This design was run with modified .lib files in place of the original ASAP7 PDK's. Gate delays, capacitances and power were changed (see the excerpt below), so these are not the results of the original ASAP7. The PDK's .lef, .gds and wire RC files are unchanged.

File: config.mk
export PLATFORM = asap7
export DESIGN_NAME = pe_act_broadcast_fsm_flat
export DESIGN_NICKNAME = d
export VERILOG_FILES = /design/src/rtl/pe_act_broadcast_fsm_pkg.sv /design/src/rtl/pe_act_broadcast_fsm_if.sv /design/src/rtl/pe_act_broadcast_fsm_fifo2.sv /design/src/rtl/pe_act_broadcast_fsm.sv /design/src/flat_wrapper.sv
export SDC_FILE = /design/constraint.sdc
export NUM_CORES = 1
export LEC_CHECK = 0
export ABC_CLOCK_PERIOD_IN_PS = 380
export BC_NLDM_LIB_FILES = /design/modified/asap7sc7p5t_AO_RVT_FF_nldm_211120.lib /design/modified/asap7sc7p5t_INVBUF_RVT_FF_nldm_220122.lib /design/modified/asap7sc7p5t_OA_RVT_FF_nldm_211120.lib /design/modified/asap7sc7p5t_SIMPLE_RVT_FF_nldm_211120.lib /design/modified/asap7sc7p5t_SEQ_RVT_FF_nldm_220123.lib
export BUFFER_PORTS_ARGS = -buffer_cell BUFx4_ASAP7_75t_R
export CAP_MARGIN = 20
export CELL_PAD_IN_SITES_DETAIL_PLACEMENT = 0
export CELL_PAD_IN_SITES_GLOBAL_PLACEMENT = 1
export CORE_MARGIN = 0.5
export CORE_UTILIZATION = 47
export CORNER = BC
export CTS_CLUSTER_SIZE = 16
export DETAILED_ROUTE_END_ITERATION = 7
export PLACE_DENSITY_LB_ADDON = 0.1
export SLEW_MARGIN = 20
export SYNTH_ARGS = -nofsm -noshare
export SYNTH_HDL_FRONTEND = slang
export SYNTH_HIERARCHICAL = 1
export SYNTH_MINIMUM_KEEP_SIZE = 0
export SYNTH_SLANG_ARGS = --single-unit
File: constraint.sdc
# times in ps, capacitances in fF
create_clock -name clk -period 380 [get_ports clk]
set_input_delay 38 -clock clk [delete_from_list [all_inputs] [get_ports clk]]
set_output_delay 38 -clock clk [all_outputs]
set_load 2 [all_outputs]
File: src/rtl/pe_act_broadcast_fsm_pkg.sv
// Shared types and defaults for the PE activation broadcast producer.
// Also holds the FIFO credit helper.
package pe_act_broadcast_fsm_pkg;

  localparam int PE_NUM_LOG_D = 6;
  localparam int DATA_W_D     = 16;
  localparam int ADDR_W_D     = 16;
  localparam int ACT_NO_W_D   = 10;
  localparam int LAYER_W_D    = 4;
  localparam int FIFO_DEPTH   = 2;

  typedef enum logic [1:0] {
    ST_IDLE  = 2'd0,
    ST_BCAST = 2'd1,
    ST_SYNC  = 2'd2
  } bcast_st_e;

  // Occupancy once the in-flight read lands must stay within the FIFO.
  function automatic logic credit_ok(
    input logic [1:0] cnt,
    input logic       pop,
    input logic       inflight
  );
    logic [2:0] occ;
    occ = {1'b0, cnt}
        - {2'b00, pop}
        + {2'b00, inflight};
    return occ < 3'(FIFO_DEPTH);
  endfunction

endpackage

File: src/rtl/pe_act_broadcast_fsm_if.sv
// Broadcast injection port handshake.
// Transfer happens when bcast_valid & bcast_ready.
interface pe_act_broadcast_fsm_if
  import pe_act_broadcast_fsm_pkg::*;
#(
  parameter int DATA_W = DATA_W_D,
  parameter int ADDR_W = ADDR_W_D
);

  logic                     bcast_valid;
  logic                     bcast_ready;
  logic [ADDR_W+DATA_W-1:0] bcast_data;

  modport master (
    output bcast_valid,
    output bcast_data,
    input  bcast_ready
  );

  modport slave (
    input  bcast_valid,
    input  bcast_data,
    output bcast_ready
  );

endinterface

File: src/rtl/pe_act_broadcast_fsm_fifo2.sv
// Two-entry synchronous FIFO with occupancy count.
// Head reads as zero while empty.
module pe_act_broadcast_fsm_fifo2 #(
  parameter int W = 32
) (
  input  logic         clk,
  input  logic         rst,
  input  logic         push,
  input  logic [W-1:0] wdata,
  input  logic         pop,
  output logic [W-1:0] rdata,
  output logic [1:0]   cnt,
  output logic         empty
);

  logic [W-1:0] mem [2];
  logic         wp;
  logic         rp;
  logic         do_push;
  logic         do_pop;

  assign empty   = (cnt == 2'd0);
  assign do_pop  = pop & ~empty;
  assign do_push = push & (cnt != 2'd2);
  assign rdata   = empty ? '0 : mem[rp];

  always_ff @(posedge clk or posedge rst) begin
    if (rst) begin
      mem[0] <= '0;
      mem[1] <= '0;
      wp     <= 1'b0;
      rp     <= 1'b0;
      cnt    <= 2'd0;
    end else begin
      if (do_push) begin
        mem[wp] <= wdata;
        wp      <= ~wp;
      end
      if (do_pop) begin
        rp <= ~rp;
      end
      cnt <= cnt
           + {1'b0, do_push}
           - {1'b0, do_pop};
    end
  end

endmodule

File: src/rtl/pe_act_broadcast_fsm.sv
// PE activation broadcast producer: streams nonzero local
// activations as {abs_idx, value} onto the injection port.
module pe_act_broadcast_fsm
  import pe_act_broadcast_fsm_pkg::*;
#(
  parameter int PE_IDX     = 0,
  parameter int PE_NUM_LOG = PE_NUM_LOG_D,
  parameter int DATA_W     = DATA_W_D,
  parameter int ADDR_W     = ADDR_W_D,
  parameter int ACT_NO_W   = ACT_NO_W_D,
  parameter int LAYER_W    = LAYER_W_D
) (
  input  logic                clk,
  input  logic                rst,
  input  logic                pe_start_bcast,
  input  logic [LAYER_W-1:0]  layer_no,
  input  logic [ACT_NO_W-1:0] in_act_no,
  input  logic                layer_done,
  output logic [LAYER_W-1:0]  layer_idx,
  output logic                act_rd_en,
  output logic [ACT_NO_W-1:0] act_rd_addr,
  input  logic [DATA_W-1:0]   act_rd_data,
  pe_act_broadcast_fsm_if.master bcast,
  output logic                fin_broadcast,
  output logic                busy
);

  localparam int AW = ACT_NO_W + PE_NUM_LOG;
  localparam int EW = ADDR_W + DATA_W;

  bcast_st_e           st;
  logic [ACT_NO_W-1:0] rd_ptr;
  logic [ACT_NO_W-1:0] rd_addr_q;
  logic                inflight;

  logic [AW-1:0]       abs_wide;
  logic [ADDR_W-1:0]   abs_idx;
  logic [1:0]          fifo_cnt;
  logic                fifo_empty;
  logic [EW-1:0]       fifo_head;
  logic                pop;
  logic                push;
  logic                rd_go;
  logic                done_cond;
  logic                last_layer;

  assign abs_wide = {rd_addr_q, {PE_NUM_LOG{1'b0}}}
                  + AW'(PE_IDX);
  assign abs_idx  = ADDR_W'(abs_wide);

  assign pop  = ~fifo_empty & bcast.bcast_ready;
  assign push = inflight & (act_rd_data != '0);

  assign rd_go = (st == ST_BCAST)
               & (rd_ptr < in_act_no)
               & credit_ok(fifo_cnt, pop, inflight);

  // Layer is complete only once nothing is left in the read pipe.
  assign done_cond = (st == ST_BCAST)
                   & (rd_ptr == in_act_no)
                   & ~inflight
                   & fifo_empty;

  assign last_layer = (layer_idx == layer_no - LAYER_W'(1));

  assign act_rd_en         = rd_go;
  assign act_rd_addr       = rd_go ? rd_ptr : '0;
  assign bcast.bcast_valid = ~fifo_empty;
  assign bcast.bcast_data  = fifo_head;
  assign busy              = (st != ST_IDLE);

  pe_act_broadcast_fsm_fifo2 #(
    .W (EW)
  ) u_fifo (
    .clk   (clk),
    .rst   (rst),
    .push  (push),
    .wdata ({abs_idx, act_rd_data}),
    .pop   (pop),
    .rdata (fifo_head),
    .cnt   (fifo_cnt),
    .empty (fifo_empty)
  );

  always_ff @(posedge clk or posedge rst) begin
    if (rst) begin
      st            <= ST_IDLE;
      rd_ptr        <= '0;
      rd_addr_q     <= '0;
      inflight      <= 1'b0;
      layer_idx     <= '0;
      fin_broadcast <= 1'b0;
    end else begin
      fin_broadcast <= 1'b0;
      inflight      <= rd_go;
      if (rd_go) begin
        rd_addr_q <= rd_ptr;
        rd_ptr    <= rd_ptr + ACT_NO_W'(1);
      end
      unique case (st)
        ST_IDLE: begin
          if (pe_start_bcast) begin
            st        <= ST_BCAST;
            layer_idx <= '0;
            rd_ptr    <= '0;
          end
        end
        ST_BCAST: begin
          if (done_cond) begin
            fin_broadcast <= 1'b1;
            st            <= ST_SYNC;
          end
        end
        ST_SYNC: begin
          if (layer_done) begin
            if (last_layer) begin
              st <= ST_IDLE;
            end else begin
              layer_idx <= layer_idx + LAYER_W'(1);
              rd_ptr    <= '0;
              st        <= ST_BCAST;
            end
          end
        end
        default: st <= ST_IDLE;
      endcase
    end
  end

endmodule

File: src/flat_wrapper.sv
// flat-port wrapper written by rule: the top's interface ports become plain ports
module pe_act_broadcast_fsm_flat import pe_act_broadcast_fsm_pkg::*;
#(
  parameter int PE_IDX     = 0,
  parameter int PE_NUM_LOG = PE_NUM_LOG_D,
  parameter int DATA_W     = DATA_W_D,
  parameter int ADDR_W     = ADDR_W_D,
  parameter int ACT_NO_W   = ACT_NO_W_D,
  parameter int LAYER_W    = LAYER_W_D
)
  (clk, rst, pe_start_bcast, layer_no, in_act_no, layer_done, layer_idx, act_rd_en, act_rd_addr, act_rd_data, fin_broadcast, busy, bcast_bcast_valid, bcast_bcast_data, bcast_bcast_ready);
  pe_act_broadcast_fsm_if #(.DATA_W(DATA_W), .ADDR_W(ADDR_W)) bcast_i ();
  input  logic clk;
  input  logic rst;
  input  logic pe_start_bcast;
  input  logic [LAYER_W-1:0] layer_no;
  input  logic [ACT_NO_W-1:0] in_act_no;
  input  logic layer_done;
  output logic [LAYER_W-1:0] layer_idx;
  output logic act_rd_en;
  output logic [ACT_NO_W-1:0] act_rd_addr;
  input  logic [DATA_W-1:0] act_rd_data;
  output logic fin_broadcast;
  output logic busy;
  output wire logic [$bits(bcast_i.bcast_valid)-1:0] bcast_bcast_valid;
  output wire logic [$bits(bcast_i.bcast_data)-1:0] bcast_bcast_data;
  input wire logic [$bits(bcast_i.bcast_ready)-1:0] bcast_bcast_ready;
  assign bcast_bcast_valid = bcast_i.bcast_valid;
  assign bcast_bcast_data = bcast_i.bcast_data;
  assign bcast_i.bcast_ready = bcast_bcast_ready;
  pe_act_broadcast_fsm #(.PE_IDX(PE_IDX), .PE_NUM_LOG(PE_NUM_LOG), .DATA_W(DATA_W), .ADDR_W(ADDR_W), .ACT_NO_W(ACT_NO_W), .LAYER_W(LAYER_W)) u_core (.clk(clk), .rst(rst), .pe_start_bcast(pe_start_bcast), .layer_no(layer_no), .in_act_no(in_act_no), .layer_done(layer_done), .layer_idx(layer_idx), .act_rd_en(act_rd_en), .act_rd_addr(act_rd_addr), .act_rd_data(act_rd_data), .bcast(bcast_i), .fin_broadcast(fin_broadcast), .busy(busy));
endmodule
File: asap7_excerpts/config.mk
# Some lines of asap7/config.mk
# The design's config.mk overrides what is set with ?=.
export DONT_USE_CELLS          = *x1p*_ASAP7* *xp*_ASAP7*
export DONT_USE_CELLS          += SDF* ICG*
export IO_PLACER_H             ?= M4
export IO_PLACER_V             ?= M5
export MIN_ROUTING_LAYER       ?= M2
export MIN_CLK_ROUTING_LAYER   ?= M4
export MAX_ROUTING_LAYER       ?= M7
File: asap7_excerpts/tech.lef
# Some lines of asap7/lef/asap7_tech_1x_201209.lef
LAYER M1
  TYPE ROUTING ;
  DIRECTION VERTICAL ;
  PITCH 0.036 ;
  WIDTH 0.018 ;
END M1
LAYER M2
  TYPE ROUTING ;
  DIRECTION HORIZONTAL ;
  WIDTH 0.018 ;
  PITCH 0.045 0.036 ;
END M2
LAYER M3
  TYPE ROUTING ;
  DIRECTION VERTICAL ;
  PITCH 0.036 ;
  WIDTH 0.018 ;
END M3
LAYER M4
  TYPE ROUTING ;
  DIRECTION HORIZONTAL ;
  PITCH 0.048 ;
  WIDTH 0.024 ;
END M4
LAYER M5
  TYPE ROUTING ;
  DIRECTION VERTICAL ;
  PITCH 0.048 ;
  WIDTH 0.024 ;
END M5
LAYER M6
  TYPE ROUTING ;
  DIRECTION HORIZONTAL ;
  PITCH 0.064 ;
  WIDTH 0.032 ;
END M6
LAYER M7
  TYPE ROUTING ;
  DIRECTION VERTICAL ;
  PITCH 0.064 ;
  WIDTH 0.032 ;
  TYPE ROUTING ;
  DIRECTION VERTICAL ;
END M7
# Some lines of asap7/lef/asap7sc7p5t_28_R_1x_220121a.lef
SITE asap7sc7p5t
  CLASS CORE ;
  SIZE 0.054 BY 0.270 ;
END asap7sc7p5t
File: asap7_excerpts/setRC.tcl
# Some lines of asap7/setRC.tcl
# Resistance in kohm and capacitance in fF, per um of wire. Final timing uses extracted values instead.
set_layer_rc -layer M2 -resistance 4.62311E-02 -capacitance 1.84542E-01
set_layer_rc -layer M3 -resistance 3.63251E-02 -capacitance 1.53955E-01
set_layer_rc -layer M4 -resistance 2.03083E-02 -capacitance 1.89434E-01
set_layer_rc -layer M5 -resistance 1.93005E-02 -capacitance 1.71593E-01
set_layer_rc -layer M6 -resistance 1.18619E-02 -capacitance 1.76146E-01
set_layer_rc -layer M7 -resistance 1.25311E-02 -capacitance 1.47030E-01
set_wire_rc -signal -resistance 3.23151E-02 -capacitance 1.73323E-01
set_wire_rc -clock -resistance 5.13971E-02 -capacitance 1.44549E-01
File: asap7_excerpts/modified/cells.lib
/* modified .lib (not the original values) */
/* An excerpt, not the whole library; the values are the modified ones that the flow read. Cells:
   for some kinds of gate, the type with the most instances after synthesis (run 1). Some cells of
   the worst setup path after layout (run 1) are included. Some of that path's arcs have their delay
   table, with only the index points near the path's slews and loads. Of an arc's conditions, only
   those that set its delay on the path are kept. Further tables are examples, with their first few
   index points only. All files have the units and conditions of the first. Everything else is left
   out. */
/* /design/modified/asap7sc7p5t_AO_RVT_FF_nldm_211120.lib (modified) */
library (asap7sc7p5t_AO_RVT_FF_nldm_211120) {
  delay_model : table_lookup;
  capacitive_load_unit (1,ff);
  leakage_power_unit : "1pW";
  time_unit : "1ps";
  voltage_unit : "1V";
  nom_voltage : 0.77;
  lu_table_template (delay_template_7x7_x1) {
    variable_1 : input_net_transition;
    variable_2 : total_output_net_capacitance;
  }
  cell (AO21x1_ASAP7_75t_R) {
    area : 0.08748;
    leakage_power () {
      value : 80.3748;
    }
    pin (Y) {
      direction : output;
      function : "(A1 * A2) + (B)";
    }
    pin (A1) {
      direction : input;
      capacitance : 0.78121;
    }
    pin (A2) {
      direction : input;
      capacitance : 0.799058;
    }
    pin (B) {
      direction : input;
      capacitance : 0.799423;
    }
  }
  cell (AO221x1_ASAP7_75t_R) {
    area : 0.1458;
    pin (Y) {
      direction : output;
      function : "(A1 * A2) + (B1 * B2) + (C)";
      timing () {
        related_pin : "B2";
        timing_sense : positive_unate;
        timing_type : combinational;
        when : "(A1 * !A2 * B1 * !C)";
        cell_fall (delay_template_7x7_x1) {
          index_1 ("20, 40");
          index_2 ("0.72, 1.44");
          values ( \
            "31.1084, 34.4619", \
            "37.4563, 40.8607" \
          );
        }
      }
    }
    pin (A1) {
      direction : input;
      capacitance : 0.660741;
    }
    pin (A2) {
      direction : input;
      capacitance : 0.617667;
    }
    pin (B1) {
      direction : input;
      capacitance : 0.718748;
    }
    pin (B2) {
      direction : input;
      capacitance : 0.677358;
    }
    pin (C) {
      direction : input;
      capacitance : 0.673359;
    }
  }
}
/* /design/modified/asap7sc7p5t_INVBUF_RVT_FF_nldm_220122.lib (modified) */
library (asap7sc7p5t_INVBUF_RVT_FF_nldm_211120) {
  lu_table_template (delay_template_7x7_x1) {
    variable_1 : input_net_transition;
    variable_2 : total_output_net_capacitance;
  }
  cell (BUFx2_ASAP7_75t_R) {
    area : 0.0729;
    leakage_power () {
      value : 63.4944;
    }
    pin (Y) {
      direction : output;
      function : "A";
    }
    pin (A) {
      direction : input;
      capacitance : 0.68668;
    }
  }
  cell (BUFx3_ASAP7_75t_R) {
    area : 0.08748;
    pin (Y) {
      direction : output;
      function : "A";
      timing () {
        related_pin : "A";
        timing_sense : positive_unate;
        timing_type : combinational;
        cell_fall (delay_template_7x7_x1) {
          index_1 ("10, 20, 40, 80");
          index_2 ("5.76, 11.52, 23.04");
          values ( \
            "18.8348, 23.8264, 33.2799", \
            "22.0438, 27.0487, 36.4946", \
            "27.0697, 32.1731, 41.6639", \
            "34.1068, 39.3299, 48.8936" \
          );
        }
      }
    }
    pin (A) {
      direction : input;
      capacitance : 0.82528;
    }
  }
  cell (INVx1_ASAP7_75t_R) {
    area : 0.04374;
    leakage_power () {
      value : 28.0499;
    }
    pin (Y) {
      direction : output;
      function : "!A";
    }
    pin (A) {
      direction : input;
      capacitance : 0.786273;
    }
  }
  cell (INVx2_ASAP7_75t_R) {
    area : 0.05832;
    pin (Y) {
      direction : output;
      function : "!A";
      timing () {
        related_pin : "A";
        timing_sense : negative_unate;
        timing_type : combinational;
        cell_rise (delay_template_7x7_x1) {
          index_1 ("20, 40");
          index_2 ("1.44, 2.88");
          values ( \
            "11.4799, 15.6554", \
            "15.2594, 20.782" \
          );
        }
      }
    }
    pin (A) {
      direction : input;
      capacitance : 1.51852;
    }
  }
}
/* /design/modified/asap7sc7p5t_OA_RVT_FF_nldm_211120.lib (modified) */
library (asap7sc7p5t_OA_RVT_FF_nldm_211120) {
  lu_table_template (delay_template_7x7_x1) {
    variable_1 : input_net_transition;
    variable_2 : total_output_net_capacitance;
  }
  power_lut_template (power_template_7x7_x1) {
    variable_1 : input_transition_time;
    variable_2 : total_output_net_capacitance;
  }
  cell (OA21x2_ASAP7_75t_R) {
    area : 0.10206;
    leakage_power () {
      value : 177.589;
    }
    pin (Y) {
      direction : output;
      function : "(A1 * B) + (A2 * B)";
      timing () {
        related_pin : "A1";
        timing_sense : positive_unate;
        timing_type : combinational;
        cell_rise (delay_template_7x7_x1) {
          index_1 ("5, 10, 20");
          index_2 ("1.44, 2.88");
          values ( \
            "16.2535, 18.8833", \
            "17.7722, 20.4027", \
            "20.684, 23.2874" \
          );
        }
      }
      internal_power () {
        related_pin : "B";
        when : "(!A1 * A2)";
        rise_power (power_template_7x7_x1) {
          index_1 ("5, 10");
          index_2 ("1.44, 2.88, 5.76");
          values ( \
            "0.274164, 0.286852, 0.30099", \
            "0.266714, 0.27856, 0.29345" \
          );
        }
      }
    }
    pin (A1) {
      direction : input;
      capacitance : 0.562705;
    }
    pin (A2) {
      direction : input;
      capacitance : 0.590126;
    }
    pin (B) {
      direction : input;
      capacitance : 0.579052;
    }
  }
}
/* /design/modified/asap7sc7p5t_SIMPLE_RVT_FF_nldm_211120.lib (modified) */
library (asap7sc7p5t_SIMPLE_RVT_FF_nldm_250407) {
  lu_table_template (delay_template_7x7) {
    variable_1 : input_net_transition;
    variable_2 : total_output_net_capacitance;
  }
  power_lut_template (power_template_7x7) {
    variable_1 : input_transition_time;
    variable_2 : total_output_net_capacitance;
  }
  cell (AND2x2_ASAP7_75t_R) {
    area : 0.08748;
    cell_leakage_power : 143.482;
    leakage_power () {
      value : 143.482;
    }
    pin (Y) {
      direction : output;
      function : "(A * B)";
      timing () {
        related_pin : "A";
        timing_sense : positive_unate;
        timing_type : combinational;
        cell_rise (delay_template_7x7) {
          index_1 ("5, 10");
          index_2 ("1.44, 2.88, 5.76");
          values ( \
            "21.4033, 25.0682, 31.3901", \
            "22.8319, 26.4933, 32.8069" \
          );
        }
      }
    }
    pin (A) {
      direction : input;
      capacitance : 0.52594;
    }
    pin (B) {
      direction : input;
      capacitance : 0.53662;
    }
  }
  cell (MAJx2_ASAP7_75t_R) {
    area : 0.13122;
    cell_leakage_power : 97.9634;
    leakage_power () {
      value : 97.9634;
    }
    pin (Y) {
      direction : output;
      function : "(A * B) + (A * C) + (B * C)";
      timing () {
        related_pin : "A";
        timing_sense : positive_unate;
        timing_type : combinational;
        cell_rise (delay_template_7x7) {
          index_1 ("5, 10, 20");
          index_2 ("1.44, 2.88, 5.76");
          values ( \
            "21.6021, 24.9442, 30.6616", \
            "23.4795, 26.8165, 32.52", \
            "27.1935, 30.5205, 36.2107" \
          );
        }
      }
    }
    pin (A) {
      direction : input;
      capacitance : 0.858116;
    }
    pin (B) {
      direction : input;
      capacitance : 1.62591;
    }
    pin (C) {
      direction : input;
      capacitance : 1.40018;
    }
  }
  cell (NAND2x1_ASAP7_75t_R) {
    area : 0.08748;
    cell_leakage_power : 100.041;
    leakage_power () {
      value : 100.041;
    }
    pin (Y) {
      direction : output;
      function : "(!A) + (!B)";
      timing () {
        related_pin : "A";
        timing_sense : negative_unate;
        timing_type : combinational;
        cell_rise (delay_template_7x7) {
          index_1 ("10, 20, 40");
          index_2 ("1.44, 2.88");
          values ( \
            "13.0053, 17.4726", \
            "16.7476, 21.391", \
            "22.3128, 28.3629" \
          );
        }
      }
      internal_power () {
        related_pin : "B";
        rise_power (power_template_7x7) {
          index_1 ("5, 10");
          index_2 ("0.72, 1.44, 2.88");
          values ( \
            "0.435107, 0.475712, 0.512865", \
            "0.396843, 0.432072, 0.473049" \
          );
        }
      }
    }
    pin (A) {
      direction : input;
      capacitance : 1.02503;
    }
    pin (B) {
      direction : input;
      capacitance : 1.02652;
    }
  }
  cell (NOR2x1_ASAP7_75t_R) {
    area : 0.08748;
    cell_leakage_power : 37.157;
    leakage_power () {
      value : 37.157;
    }
    pin (Y) {
      direction : output;
      function : "(!A * !B)";
      timing () {
        related_pin : "B";
        timing_sense : negative_unate;
        timing_type : combinational;
        cell_rise (delay_template_7x7) {
          index_1 ("20, 40");
          index_2 ("0.72, 1.44");
          values ( \
            "8.29806, 10.8313", \
            "10.4535, 13.7463" \
          );
        }
      }
    }
    pin (A) {
      direction : input;
      capacitance : 1.18749;
    }
    pin (B) {
      direction : input;
      capacitance : 1.20357;
    }
  }
  cell (OR3x1_ASAP7_75t_R) {
    area : 0.08748;
    cell_leakage_power : 90.2803;
    leakage_power () {
      value : 90.2803;
    }
    pin (Y) {
      direction : output;
      function : "(A) + (B) + (C)";
    }
    pin (A) {
      direction : input;
      capacitance : 0.83673;
    }
    pin (B) {
      direction : input;
      capacitance : 0.784879;
    }
    pin (C) {
      direction : input;
      capacitance : 0.827223;
    }
  }
  cell (OR5x1_ASAP7_75t_R) {
    area : 0.11664;
    pin (Y) {
      direction : output;
      function : "(A) + (B) + (C) + (D) + (E)";
      timing () {
        related_pin : "B";
        timing_sense : positive_unate;
        timing_type : combinational;
        cell_fall (delay_template_7x7) {
          index_1 ("10, 20");
          index_2 ("2.88, 5.76, 11.52, 23.04");
          values ( \
            "29.8888, 36.7678, 48.7013, 70.7998", \
            "31.5563, 38.4499, 50.3873, 72.4924" \
          );
        }
      }
    }
    pin (A) {
      direction : input;
      capacitance : 0.726195;
    }
    pin (B) {
      direction : input;
      capacitance : 0.668772;
    }
    pin (C) {
      direction : input;
      capacitance : 0.666207;
    }
    pin (D) {
      direction : input;
      capacitance : 0.666726;
    }
    pin (E) {
      direction : input;
      capacitance : 0.718911;
    }
  }
  cell (TIEHIx1_ASAP7_75t_R) {
    area : 0.04374;
    cell_leakage_power : 0.830252;
    leakage_power () {
      value : 0.830252;
    }
    pin (H) {
      direction : output;
      function : "1";
    }
  }
  cell (XNOR2x2_ASAP7_75t_R) {
    area : 0.16038;
    cell_leakage_power : 148.19;
    leakage_power () {
      value : 148.19;
    }
    pin (Y) {
      direction : output;
      function : "(A * B) + (!A * !B)";
      timing () {
        related_pin : "A";
        timing_sense : non_unate;
        timing_type : combinational;
        cell_rise (delay_template_7x7) {
          index_1 ("5, 10, 20");
          index_2 ("1.44, 2.88");
          values ( \
            "21.9794, 24.3829", \
            "23.2041, 25.6133", \
            "25.3477, 27.7538" \
          );
        }
      }
    }
    pin (A) {
      direction : input;
      capacitance : 1.09306;
    }
    pin (B) {
      direction : input;
      capacitance : 1.02448;
    }
  }
}
/* /design/modified/asap7sc7p5t_SEQ_RVT_FF_nldm_220123.lib (modified) */
library (asap7sc7p5t_SEQ_RVT_FF_nldm_220123) {
  lu_table_template (delay_template_7x7) {
    variable_1 : input_net_transition;
    variable_2 : total_output_net_capacitance;
  }
  power_lut_template (passive_power_template_7x1) {
    variable_1 : input_transition_time;
  }
  cell (DFFASRHQNx1_ASAP7_75t_R) {
    area : 0.37908;
    leakage_power () {
      value : 242.152;
    }
    pin (QN) {
      direction : output;
      function : "IQN";
      timing () {
        related_pin : "CLK";
        timing_sense : non_unate;
        timing_type : rising_edge;
        cell_fall (delay_template_7x7) {
          index_1 ("10, 20");
          index_2 ("1.44, 2.88");
          values ( \
            "59.1888, 68.0952", \
            "63.1312, 72.0497" \
          );
        }
      }
    }
    pin (CLK) {
      direction : input;
      capacitance : 0.477994;
      internal_power () {
        when : "(!D * !RESETN * !SETN * !QN)";
        rise_power (passive_power_template_7x1) {
          index_1 ("5, 10, 20");
          values ( \
            "0.491715, 0.4846, 0.477709" \
          );
        }
      }
    }
    pin (D) {
      direction : input;
      capacitance : 0.592258;
    }
    pin (RESETN) {
      direction : input;
      capacitance : 0.762764;
    }
    pin (SETN) {
      direction : input;
      capacitance : 1.10624;
    }
    ff (IQN,IQNN) {
      clear : "!SETN";
      clocked_on : "CLK";
      next_state : "!D";
      preset : "!RESETN";
    }
  }
}
The following results are with the modified .lib, not the original.
The excerpt's cells in the synthesized netlist (run 1)
{ "synth_cells_by_type": {"columns": ["lib_cell", "n", "area_um2"], "rows": [
  ["NAND2x1", 113, 9.885],
  ["DFFASRHQNx1", 96, 36.392],
  ["OA21x2", 79, 8.063],
  ["INVx1", 65, 2.843],
  ["BUFx2", 22, 1.604],
  ["AND2x2", 21, 1.837],
  ["AO21x1", 18, 1.575],
  ["NOR2x1", 11, 0.962],
  ["OR3x1", 11, 0.962],
  ["BUFx3", 9, 0.787],
  ["OR5x1", 8, 0.933],
  ["XNOR2x2", 7, 1.123],
  ["AO221x1", 2, 0.292],
  ["MAJx2", 2, 0.262],
  ["INVx2", 2, 0.117],
  ["TIEHIx1", 2, 0.087],
  ["types not in the excerpt (23)", 92, 10.891],
  ["total", 560, 78.615]
]} }

Cell delays on the worst setup path of the routed design (run 1)
Extracted parasitics: loads include the wires, and delays are computed at the effective capacitance, not at the whole load.
{ "layout_path_start": {"path_kind": "flip-flop to output port", "launch_clock_arrival_ps": 51.4} }
{ "layout_arcs": {"columns": ["lib_cell", "pins", "edge_in_out", "wire_delay_in_ps", "input_transition_ps", "fanout", "output_load_fF", "cell_delay_ps", "out_arrival_ps"], "rows": [
  ["DFFASRHQNx1", "CLK->QN", "rise->fall", 0.0, 19.7, 2, 2.32, 68.4, 119.7],
  ["NAND2x1", "A->Y", "fall->rise", 0.2, 34.3, 2, 2.58, 25.1, 145.0],
  ["INVx2", "A->Y", "rise->fall", 0.3, 29.4, 3, 3.53, 16.9, 162.2],
  ["INVx2", "A->Y", "fall->rise", 0.4, 22.0, 3, 2.63, 15.3, 177.9],
  ["NAND2x1", "A->Y", "rise->fall", 0.2, 18.7, 3, 3.03, 14.8, 192.9],
  ["AO221x1", "B2->Y", "fall->fall", 0.1, 20.1, 1, 0.94, 32.1, 225.1],
  ["OR5x1", "B->Y", "fall->fall", 0.1, 12.8, 3, 6.24, 38.1, 263.3],
  ["BUFx3", "A->Y", "fall->fall", 0.2, 32.5, 15, 15.24, 30.9, 294.4],
  ["NOR2x1", "B->Y", "fall->rise", 4.9, 36.1, 1, 0.80, 10.4, 309.7],
  ["BUFx4", "A->Y", "rise->rise", 0.0, 14.8, 1, 2.20, 21.1, 330.8]
]} }
{ "layout_path_end": {"t_arrival_ps": 331.0, "t_required_ps": 342.0, "path_slack_ps": 11.0} }

The following results are with the modified .lib, not the original.
==> results of run 1 <==
## worst max path at each step
stage                                     from                to  slack (ps)  cells past startpoint
final                     u_core/u_fifo/cnt[0]    act_rd_addr[5]          11                      9
after global routing      u_core/u_fifo/cnt[0]    act_rd_addr[5]           3                      9
after CTS                 u_core/u_fifo/cnt[1]    act_rd_addr[0]           2                      9
after detailed placement  u_core/u_fifo/cnt[0]    act_rd_addr[0]          15                      9
after global placement    u_core/u_fifo/cnt[0]    act_rd_addr[0]          19                      9
after floorplan           u_core/u_fifo/cnt[1]  u_core/rd_ptr[7]          18                     11
## cell usage in the layout, fill, tap and decap left out, types with 17 or more instances in the layout
cell type    netlist  layout
OA21x2            79      79
BUFx3              9      18
DFFASRHQNx1       96      96
BUFx2             22      19
INVx1             65      63
NAND2x1          113     113
BUFx4              0      93
TIEHIx1            2      96
AO21x1            18      17
AND2x2            21      21
OA211x2           38      38
## flip-flops by register name, summed over array words and instances (netlist names)
register / flops
u_core/u_fifo/mem: 64
u_core/rd_addr_q: 10
u_core/rd_ptr: 10
u_core/layer_idx: 4
u_core/st: 2
u_core/u_fifo/cnt: 2
u_core/fin_broadcast: 1
u_core/inflight: 1
u_core/u_fifo/rp: 1
u_core/u_fifo/wp: 1
## cell type report
class | count | area [sq um]
timing repair buffer | 122 | 11.82
tie | 108 | 4.724
multi-input combinational | 354 | 35.66
tap | 94 | 2.741
timing repair inverter | 1 | 0.05832
fill | 918 | 66.88
clock inverter | 2 | 0.1312
sequential | 96 | 36.39
inverter | 70 | 3.266
clock buffer | 13 | 1.414
## synth_stat cells (3+ instances only)
| cell | instances |
|---|---|
| OAI21x1 | 6 |
| INVx1 | 65 |
| OR3x1 | 11 |
| OA21x2 | 79 |
| BUFx6f | 4 |
| AOI21x1 | 4 |
| OA211x2 | 38 |
| AND4x1 | 3 |
| AND5x1 | 3 |
| NOR2x1 | 11 |
| BUFx2 | 22 |
| AO21x1 | 18 |
| OR5x1 | 8 |
| DFFASRHQNx1 | 96 |
| AND3x1 | 5 |
| XOR2x2 | 3 |
| XNOR2x2 | 7 |
| OR2x2 | 4 |
| NAND2x1 | 113 |
| NOR3x1 | 3 |
| AND2x2 | 21 |
| OR4x1 | 5 |
| BUFx3 | 9 |
## worst register-to-register path, delay by kind of cell (launching register included)
family / cells / stage delay (ps)
AND/OR/NAND/NOR: 4 / 126
buffers and inverters: 4 / 76
flip-flops: 1 / 68
AO/OA/AOI/OAI: 2 / 52
## power by group through the flow
stage          combinational [mW]  sequential (mW)  clock (mW)
5_1_grt                      1.79             1.08       0.249
2_1_floorplan                1.36             1.07           0
3_3_place_gp                 1.66             1.10           0
3_5_place_dp                 1.67             1.10           0
4_1_cts                      1.72             1.07       0.238
6_report                     1.72             1.07       0.234
## per-layer routing
layer	global-route usage [%]	up-vias	part of all wire, %
M1	-	2141	-
M2	20.64	3068	39
M3	20.45	225	53
M4	2.198	56	5.6
M5	3.146	0	2.9
M6	0	0	0
M7	0	-	0
## kinds of logic after synthesis
| logic type | share of synthesized area (%) |
|---|---|
| AOI/OAI and AO/OA | 20.94 |
| xor gates and xnor gates | 2.040 |
| adders and majority gates | 0.3338 |
| buffers and inverters | 8.197 |
| DFF | 46.29 |
| other | 0.1669 |
| and+or+nand+nor | 22.03 |
## what timing repair did
item,4_1_cts,5_1_grt
setup endpoints to repair,11,10
gates resized for setup,0,1
hold endpoints to repair,28,2
hold buffers,15,1
setup buffers,5,3
gates cloned,1,0
pin swaps,0,1
==> metrics.txt, run 1 <==
status=finished, final reports clean; post-synth cell types=39; share of cells above drive strength 1=39.69%; M4 wire length=82 um; Final Core Density=58.99%; CTS sink cnt=96; clk buf depth=2; Reg-to-Reg End=u_core/rd_ptr[7]; First-pass DRT Iterations=4; Layout area overhead=22.39%; GRT Util Overall=9.547%; WL M2=566 um; Crit path buffers/inverters=4; row count=47; Cell Area, Synth=78.62 sq um; VDD IR max=5.377 mV; CP required=342 ps; Die W=13.93 um; Final Instance Count excl. Fillers=860; Root Buffer=BUFx4; Hold Crit Endpoint=u_core/st[1]; delay-heaviest family, CP=simple AND/OR/NAND/NOR gates; FF+latch count, synth=96; RSZ-0062 raised after global routing=false; reg2reg start=u_core/u_fifo/cnt[0]; dominant cells by area after synthesis=DFFASRHQNx1, NAND2x1, OA21x2, OA211x2, INVx1; GPL Wtd Cong=0.5556; crit start category=flip-flop; Worst Hold Class=input pin to flip-flop; YS warnings=34; post-synthesis area per instance=0.1404 sq um; ANT cells=0; Synth Flop Type=DFFASRHQNx1; fraction of registers with async set/reset=100.0%; first-pass GRT wire length=2421 um; clock network power share=7.7%; final layout net count=797; DP HPWL=1001 um; vias in the first global route=5308; post-synth top area share=46.29%; Pwr per Cell Area=31470 nW/um^2; final setup margin=10.99 ps; clock-pin slew on the worst setup and hold paths=20 ps; slowest stage cell, crit path=DFFASRHQNx1; Slew headroom=27.29%; hold_sp=layer_done; Total Power=3.028 mW; PortBufs=84; critical path, cell by cell=NAND2x1, INVx2, INVx2, NAND2x1, AO221x1, OR5x1, BUFx3, NOR2x1, BUFx4; Post-Place Worst Slack=15.10 ps; leakage power total=58.09 nW; post-route ant nets=0; Placed Area=92.74 sq um; Placed Cells=820; DR iter-0 viols=145; via density per instance=6.384; Sequential Power Share=35.4%; CTS tree=built; max_cap viols=0; logic gate share of total power=56.8%; sequential fraction of the synthesis area=46.29%; drt wl/cell=1.699 um; Final Cycle Share=97.11%; Final setup viols=0; Register-to-Register Path Depth=10; Psw=0.9332 mW; Synth area leader=DFFASRHQNx1; WHS=8.909 ps; peak fanout along the critical path=15; Max Slew Vio Count=0; clk_skew=3.931 ps; Core ar.=163.1 sq um; kind of critical path=flip-flop to output port; Final TNS setup=0 ps; Mapped Cells=560; worst-margin pin slew=232.7 ps; Initial Util=48.20%; CTS buffer count=9; Net Sw Frac=30.81%; r2r setup slk=42 ps; I/O pin count=85; chip height=13.93 um; critical path data arrival time=331 ps; H-tree lvl count=3; final hold vios=0; grt total ovfl=0; M3 WL post-DR=769 um; crit-path max cell delay=68 ps; DRC=0; Post-Route WL=1461 um; Vias=5490; internal power=2.095 mW; fin area=96.21 sq um; largest net degree at the start of global routing=69; minimum clock period=369.0 ps; Clock Latency Late Sink=52 ps; Fmax achieved=2.710 GHz; hold path depth=3; Crit. End Element=output port; die area=194.1 sq um
No activity file was read; power rests on OpenSTA's default activity.
==> run 2, diff against run 1 <==
BUFFER_PORTS_ARGS = -buffer_cell BUFx2_ASAP7_75t_R   (was -buffer_cell BUFx4_ASAP7_75t_R)
The following results are with the modified .lib, not the original.
==> run 2 against run 1 <==
Maximum frequency fell by 0.59%. Clock-buffer cell count did not move. Sequential power barely moved. Die area did not move. Largest cell class unchanged. Global-route usage fell by 0.14 points. Combinational power fell by 6%. Critical path type unchanged.
==> metrics.txt, run 2 (synthesis results as in run 1) <==
clk buf depth=2 (unchanged); Clock Latency Late Sink=53 ps (about the same); RSZ-0062 raised after global routing=false; leakage power total=56.48 nW (-2.8%); Reg-to-Reg End=u_core/rd_ptr[7]; PortBufs=84 (unchanged); clock network power share=8.9% (+1.2 points); internal power=2.007 mW (-4.2%); chip height=13.93 um (unchanged); row count=47 (unchanged); share of cells above drive strength 1=40.05% (+0.37 points); Vias=5486 (-0.073%); largest net degree at the start of global routing=50 (-28%); status=finished, final reports clean; drt wl/cell=1.666 um (-1.9%); Root Buffer=BUFx4; commonest non-fill, non-tap cell in the layout=NAND2x1; Pwr per Cell Area=31170 nW/um^2 (-0.98%); Crit. End Element=output port; critical path data arrival time=333 ps (+2 ps); Post-Route WL=1438 um (-1.6%); Net Sw Frac=31.72% (+0.91 points); final hold vios=0 (unchanged); via density per instance=6.357 (-0.42%); max_cap viols=0 (unchanged); First-pass DRT Iterations=4 (unchanged); Setup crit start=u_core/u_fifo/cnt[0]; Final TNS setup=0 ps (unchanged); H-tree lvl count=3 (unchanged); final layout net count=799 (+0.25%); Top reg by flops=u_core/u_fifo/mem; Placed Area=90.38 sq um (-2.5%); GR peak layer=M2; die area=194.1 sq um (unchanged); worst-margin pin slew=223.2 ps (-9.480 ps); clock-pin slew on the worst setup and hold paths=21 ps (about the same); vias in the first global route=5101 (-3.9%); VDD IR max=6.665 mV (+24%); DRC=0 (unchanged); logic gate share of total power=54.7% (-2.1 points); peak fanout along the critical path=12 (-3); Largest regs=u_core/u_fifo/mem: 64 flops, u_core/rd_addr_q: 10 flops, u_core/rd_ptr: 10 flops; reg2reg start=u_core/u_fifo/cnt[0]; Final setup viols=0 (unchanged); I/O pin count=85 (unchanged); M3 Use GR=19.36% (-1.1 points); post-route ant nets=0 (unchanged); CP required=342 ps (about the same); crit start category=flip-flop; Psw=0.9324 mW (about the same); CTS tree=built; fin area=94.30 sq um (-2.0%); Max Slew Vio Count=0 (unchanged); DR iter-0 viols=109 (-25%); Worst Hold Class=input pin to asynchronous set/reset pin; GPL Wtd Cong=0.5610 (+0.97%); minimum clock period=371.2 ps (+2.185 ps); Sequential Power Share=36.5% (+1.1 points); GRT Util Overall=9.405% (-0.14 points); kind of critical path=flip-flop to output port; Register-to-Register Path Depth=10 (unchanged); ANT cells=0 (unchanged); clk_skew=4.109 ps (+0.1777 ps); Final Cycle Share=97.68% (+0.58 points); Die W=13.93 um (unchanged); Layout area overhead=19.96%; r2r setup slk=47 ps (+5 ps); grt total ovfl=0 (unchanged); M2 GRT Util=21.58% (+0.94 points); commonest cells after routing, fill and taps aside=NAND2x1, BUFx2, DFFASRHQNx1, TIEHIx1, OA21x2; M4 Usage GRT=2.259% (+0.062 points); CTS buffer count=9 (unchanged); max reg flops=64 (unchanged); Initial Util=48.20% (unchanged); Core ar.=163.1 sq um (unchanged); first-pass GRT wire length=2368 um (-2.2%); CTS sink cnt=96 (unchanged); Slew headroom=30.26% (+3.0 points); Fmax achieved=2.694 GHz (-0.59%); DP HPWL=996.5 um (-0.43%)
==> run 2: changes by cell type in the layout (fill, tap and decap cells not counted) <==
cell,change
BUFx12,+1
BUFx2,+83
BUFx4,-84
BUFx6f,+2
INVx3,+1
OR5x1,-1
OR5x2,+1
==> run 2: through the flow <==
step           hold WS, ps  setup WS, ps  power, mW  std cells  utilization (%)
2_1_floorplan        39.39         17.85      2.432        665                -
3_3_place_gp         53.76         21.66      2.647        821            55.42
3_5_place_dp         53.98         17.24      2.660        821            55.42
4_1_cts              3.016         3.062      2.942        859            57.53
5_1_grt             0.6614        0.5230      3.030        863            57.82
6_report             3.019         8.805      2.939        863            57.82
==> run 2: final cells by class <==
cell class / count / area [sq um]
Sequential cell: 96 / 36.39
Fill cell: 928 / 68.79
Multi-Input combinational cell: 354 / 35.68
Clock buffer: 13 / 1.575
Clock inverter: 3 / 0.2041
Tap cell: 94 / 2.741
Timing Repair inverter: 1 / 0.05832
Timing Repair Buffer: 124 / 9.667
Tie cell: 108 / 4.724
Inverter: 70 / 3.266
==> run 2: what timing repair did <==
item                       in CTS  in global routing
pin swaps                       0                  1
hold endpoints to repair       32                  5
setup buffers                   5                  1
setup endpoints to repair      11                 10
gates cloned                    1                  0
gates resized for setup         0                  2
hold buffers                   16                  1
==> run 2: worst max-delay path: stages, from the launching register on <==
cell and delay [ps]:
DFFASRHQNx1 73, NAND2x1 27, INVx2 17, INVx2 15, NAND2x1 15, AO221x1 32, OR5x2 38, INVx5 18
AND2x2 27, BUFx2 16
==> run 2: worst max path at each step <==
stage,cells after the start,to,slack (ps)
2_1_floorplan,11,u_core/rd_ptr[7],18
3_3_place_gp,9,u_core/rd_ptr[7],22
3_5_place_dp,9,u_core/rd_ptr[7],17
4_1_cts,9,act_rd_addr[8],3
5_1_grt,9,act_rd_addr[1],0.5
6_report,9,act_rd_addr[8],9
==> run 2: power groups by stage <==
stage                     combinational (mW)  sequential (mW)  clock [mW]
final                                   1.61             1.07       0.261
after floorplan                         1.36             1.07           0
after detailed placement                1.57             1.09           0
after CTS                               1.61             1.07       0.263
after global placement                  1.55             1.09           0
after global routing                    1.67             1.08       0.274
==> run 2: per-layer routing <==
metal | up-vias | wire (um)
M7 | - | 0
M6 | 0 | 0
M5 | 0 | 38
M4 | 56 | 103
M3 | 277 | 736
M2 | 3007 | 559
M1 | 2146 | -
==> run 3, diff against run 2 <==
CORE_UTILIZATION = 46   (was 47)
SYNTH_HIERARCHICAL = not set   (was 1)
SYNTH_MINIMUM_KEEP_SIZE = not set   (was 0)
The following results are with the modified .lib, not the original.
==> run 3 against run 2 <==
Area after synthesis is 12% lower. Via count shrank 9.9%. Final cell count shrank 14%. Die area down 9.6%. Critical path type unchanged. Largest cell class unchanged.
==> metrics.txt, run 3 <==
Cell Area, Synth=69.02 sq um (-12%); final layout net count=680 (-15%); crit start category=flip-flop; RSZ-0062 raised after global routing=false; Final Cycle Share=95.80% (-1.9 points); GPL Wtd Cong=0.5257 (-6.3%); I/O pin count=85 (unchanged); FF+latch count, synth=84 (-13%); CTS buffer count=9 (unchanged); Total Power=2.434 mW (-17%); Worst Hold Class=input pin to flip-flop; clock-pin slew on the worst setup and hold paths=19 ps (-2 ps); critical path data arrival time=326 ps (-7 ps); Largest regs=u_core.u_fifo.mem: 52 flops, u_core.rd_addr_q: 10 flops, u_core.rd_ptr: 10 flops; chip height=13.25 um (-4.9%); GR peak layer=M2; vias in the first global route=4627 (-9.3%); final hold vios=0 (unchanged); Layout area overhead=18.67%; share of cells above drive strength 1=40.22% (+0.16 points); Mapped Cells=477 (-15%); commonest cells in the netlist=DFFASRHQNx1, NAND2x1, OA21x2, INVx1, BUFx2; worst-margin pin slew=160.7 ps (-62.44 ps); Final TNS setup=0 ps (unchanged); Synth Flop Type=DFFASRHQNx1; VDD IR max=6.539 mV (-1.9%); Pwr per Cell Area=29710 nW/um^2 (-4.7%); via density per instance=6.690 (+5.2%); commonest cells after routing, fill and taps aside=BUFx2, DFFASRHQNx1, TIEHIx1, NAND2x1, OA21x2; DR iter-0 viols=162 (+49%); PortBufs=78 (-7.1%); CTS sink cnt=84 (-13%); Synth area leader=DFFASRHQNx1; YS warnings=1 (-97%); Top reg by flops=u_core.u_fifo.mem; First-pass DRT Iterations=4 (unchanged); clk_skew=3.196 ps (-0.9128 ps); count leader, synth=DFFASRHQNx1; Final setup viols=0 (unchanged); post-route ant nets=0 (unchanged); grt total ovfl=0 (unchanged); die area=175.5 sq um (-9.6%); leakage power total=48.82 nW (-14%); kind of critical path=flip-flop to output port; GRT Util Overall=9.546% (+0.14 points); peak fanout along the critical path=25 (+13); CTS tree=built; commonest non-fill, non-tap cell in the layout=BUFx2; final setup margin=15.97 ps (+7.166 ps); first-pass GRT wire length=2165 um (-8.6%); hold_sp=layer_done; Final Core Density=55.24% (-2.6 points); Core ar.=148.3 sq um (-9.1%); reg2reg start=u_core.u_fifo.cnt[0]; M4 Usage GRT=1.894% (-0.36 points); Clock Latency Late Sink=51 ps (about the same); status=finished, final reports clean; drt wl/cell=1.786 um (+7.2%); Post-Route WL=1320 um (-8.2%); Die W=13.25 um (-4.9%); dominant cells by area after synthesis=DFFASRHQNx1, NAND2x1, OA21x2, OA211x2, BUFx2; Fmax achieved=2.747 GHz (+2.0%); M2 GRT Util=23.35% (+1.8 points); Crit. End Element=output port; Initial Util=46.55% (-1.7 points); ANT cells=0 (unchanged); Setup crit start=u_core.rd_ptr[6]; H-tree lvl count=3 (unchanged); post-synth cell types=41 (+5.1%); Vias=4944 (-9.9%); Post-Place Worst Slack=62.20 ps (+44.96 ps); clk buf depth=2 (unchanged); max reg flops=52 (-19%); post-synthesis area per instance=0.1447 sq um (+3.1%); DRC=0 (unchanged); CP required=342 ps (about the same); M3 Use GR=18.27% (-1.1 points); Root Buffer=BUFx4; minimum clock period=364.0 ps (-7.166 ps); post-synth top area share=46.13% (-0.16 points); max_cap viols=0 (unchanged); sequential fraction of the synthesis area=46.13% (-0.16 points); DP HPWL=898.4 um (-9.8%); fraction of registers with async set/reset=100.0% (unchanged); largest net degree at the start of global routing=55 (+10%); Slew headroom=49.77% (+20 points); row count=45 (-4.3%); Max Slew Vio Count=0 (unchanged)
## run 3: cell types whose count changed in the layout (fill, tap and decap cells not counted), moves of 10 or more
cell,change
OA21x2,-26
INVx1,-20
NAND2x1,-50
TIEHIx1,-12
DFFASRHQNx1,-12
OR3x1,+10
AOI21x1,+13
## run 3: metrics by stage
step | hold WS, ps | cells | instance area [sq um]
after floorplan | 39.39 | 565 | 72.87
after global placement | 54.10 | 705 | 79.07
after detailed placement | 54.25 | 705 | 79.07
after CTS | 4.493 | 736 | 81.65
after global routing | 4.689 | 739 | 81.91
final | 5.962 | 739 | 81.91
## run 3: routing by layer
metal,share of wire (%),vias to the layer above,wire length (um)
M7,0,-,0
M6,0,0,0
M5,3.3,0,43
M4,6.4,59,85
M3,48,275,630
M2,42,2770,560
M1,-,1840,-
## run 3: critical path, stage by stage, from the launching register on
cell         delay (ps)
DFFASRHQNx1          77
XNOR2x2              34
OR5x1                33
OR5x1                30
NAND3x2              23
BUFx3                39
NOR2x1               13
BUFx2                18
## run 3: area by class of cell
type / instances / area, sq um
timing repair buffer: 109 / 8.281
clock buffer: 13 / 1.298
inverter: 45 / 2.041
fill: 828 / 66.37
clock inverter: 2 / 0.1166
tap: 90 / 2.624
multi-input combinational: 306 / 31.77
tie: 90 / 3.937
sequential: 84 / 31.84
## run 3: worst paths after layout
check,to,slack (ps),cells past startpoint
worst max-delay path,act_rd_addr[0],16,7
worst min-delay path,u_core.st[1],6,3
worst max register to register,u_core.rd_ptr[5],59,6
worst min register to register,u_core.u_fifo.mem[61],58,1
max in group asynchronous,u_core.u_fifo.mem[27],282,3
min in group asynchronous,u_core.u_fifo.mem[32],9,2
## run 3: kinds of logic (layout without fill, tap and decap cells)
family          after synthesis  count (layout)  synth area share (%)
simple gates                164             164                 22.29
compound gates              129             129                 20.79
buf+inv                      85             169                 7.710
flops                        84              84                 46.13
xor+xnor                     11              11                 2.577
fa+ha+maj                     2               2                0.3802
other cells                   2              90                0.1267
## run 3: what timing repair did
item                       in CTS  in global routing
setup endpoints to repair       0                  5
gates resized for setup         0                  0
hold buffers                   16                  0
hold endpoints to repair       16                  0
setup buffers                   0                  3
## run 3: power breakdown
group / internal (mW) / leakage, nW / switching [mW] / total, mW
registers: 0.814 / 12.6 / 0.121 / 0.934
clock network: 0.100 / 0.762 / 0.106 / 0.207
logic: 0.727 / 35.4 / 0.565 / 1.29
total: 1.64 / 48.8 / 0.792 / 2.43
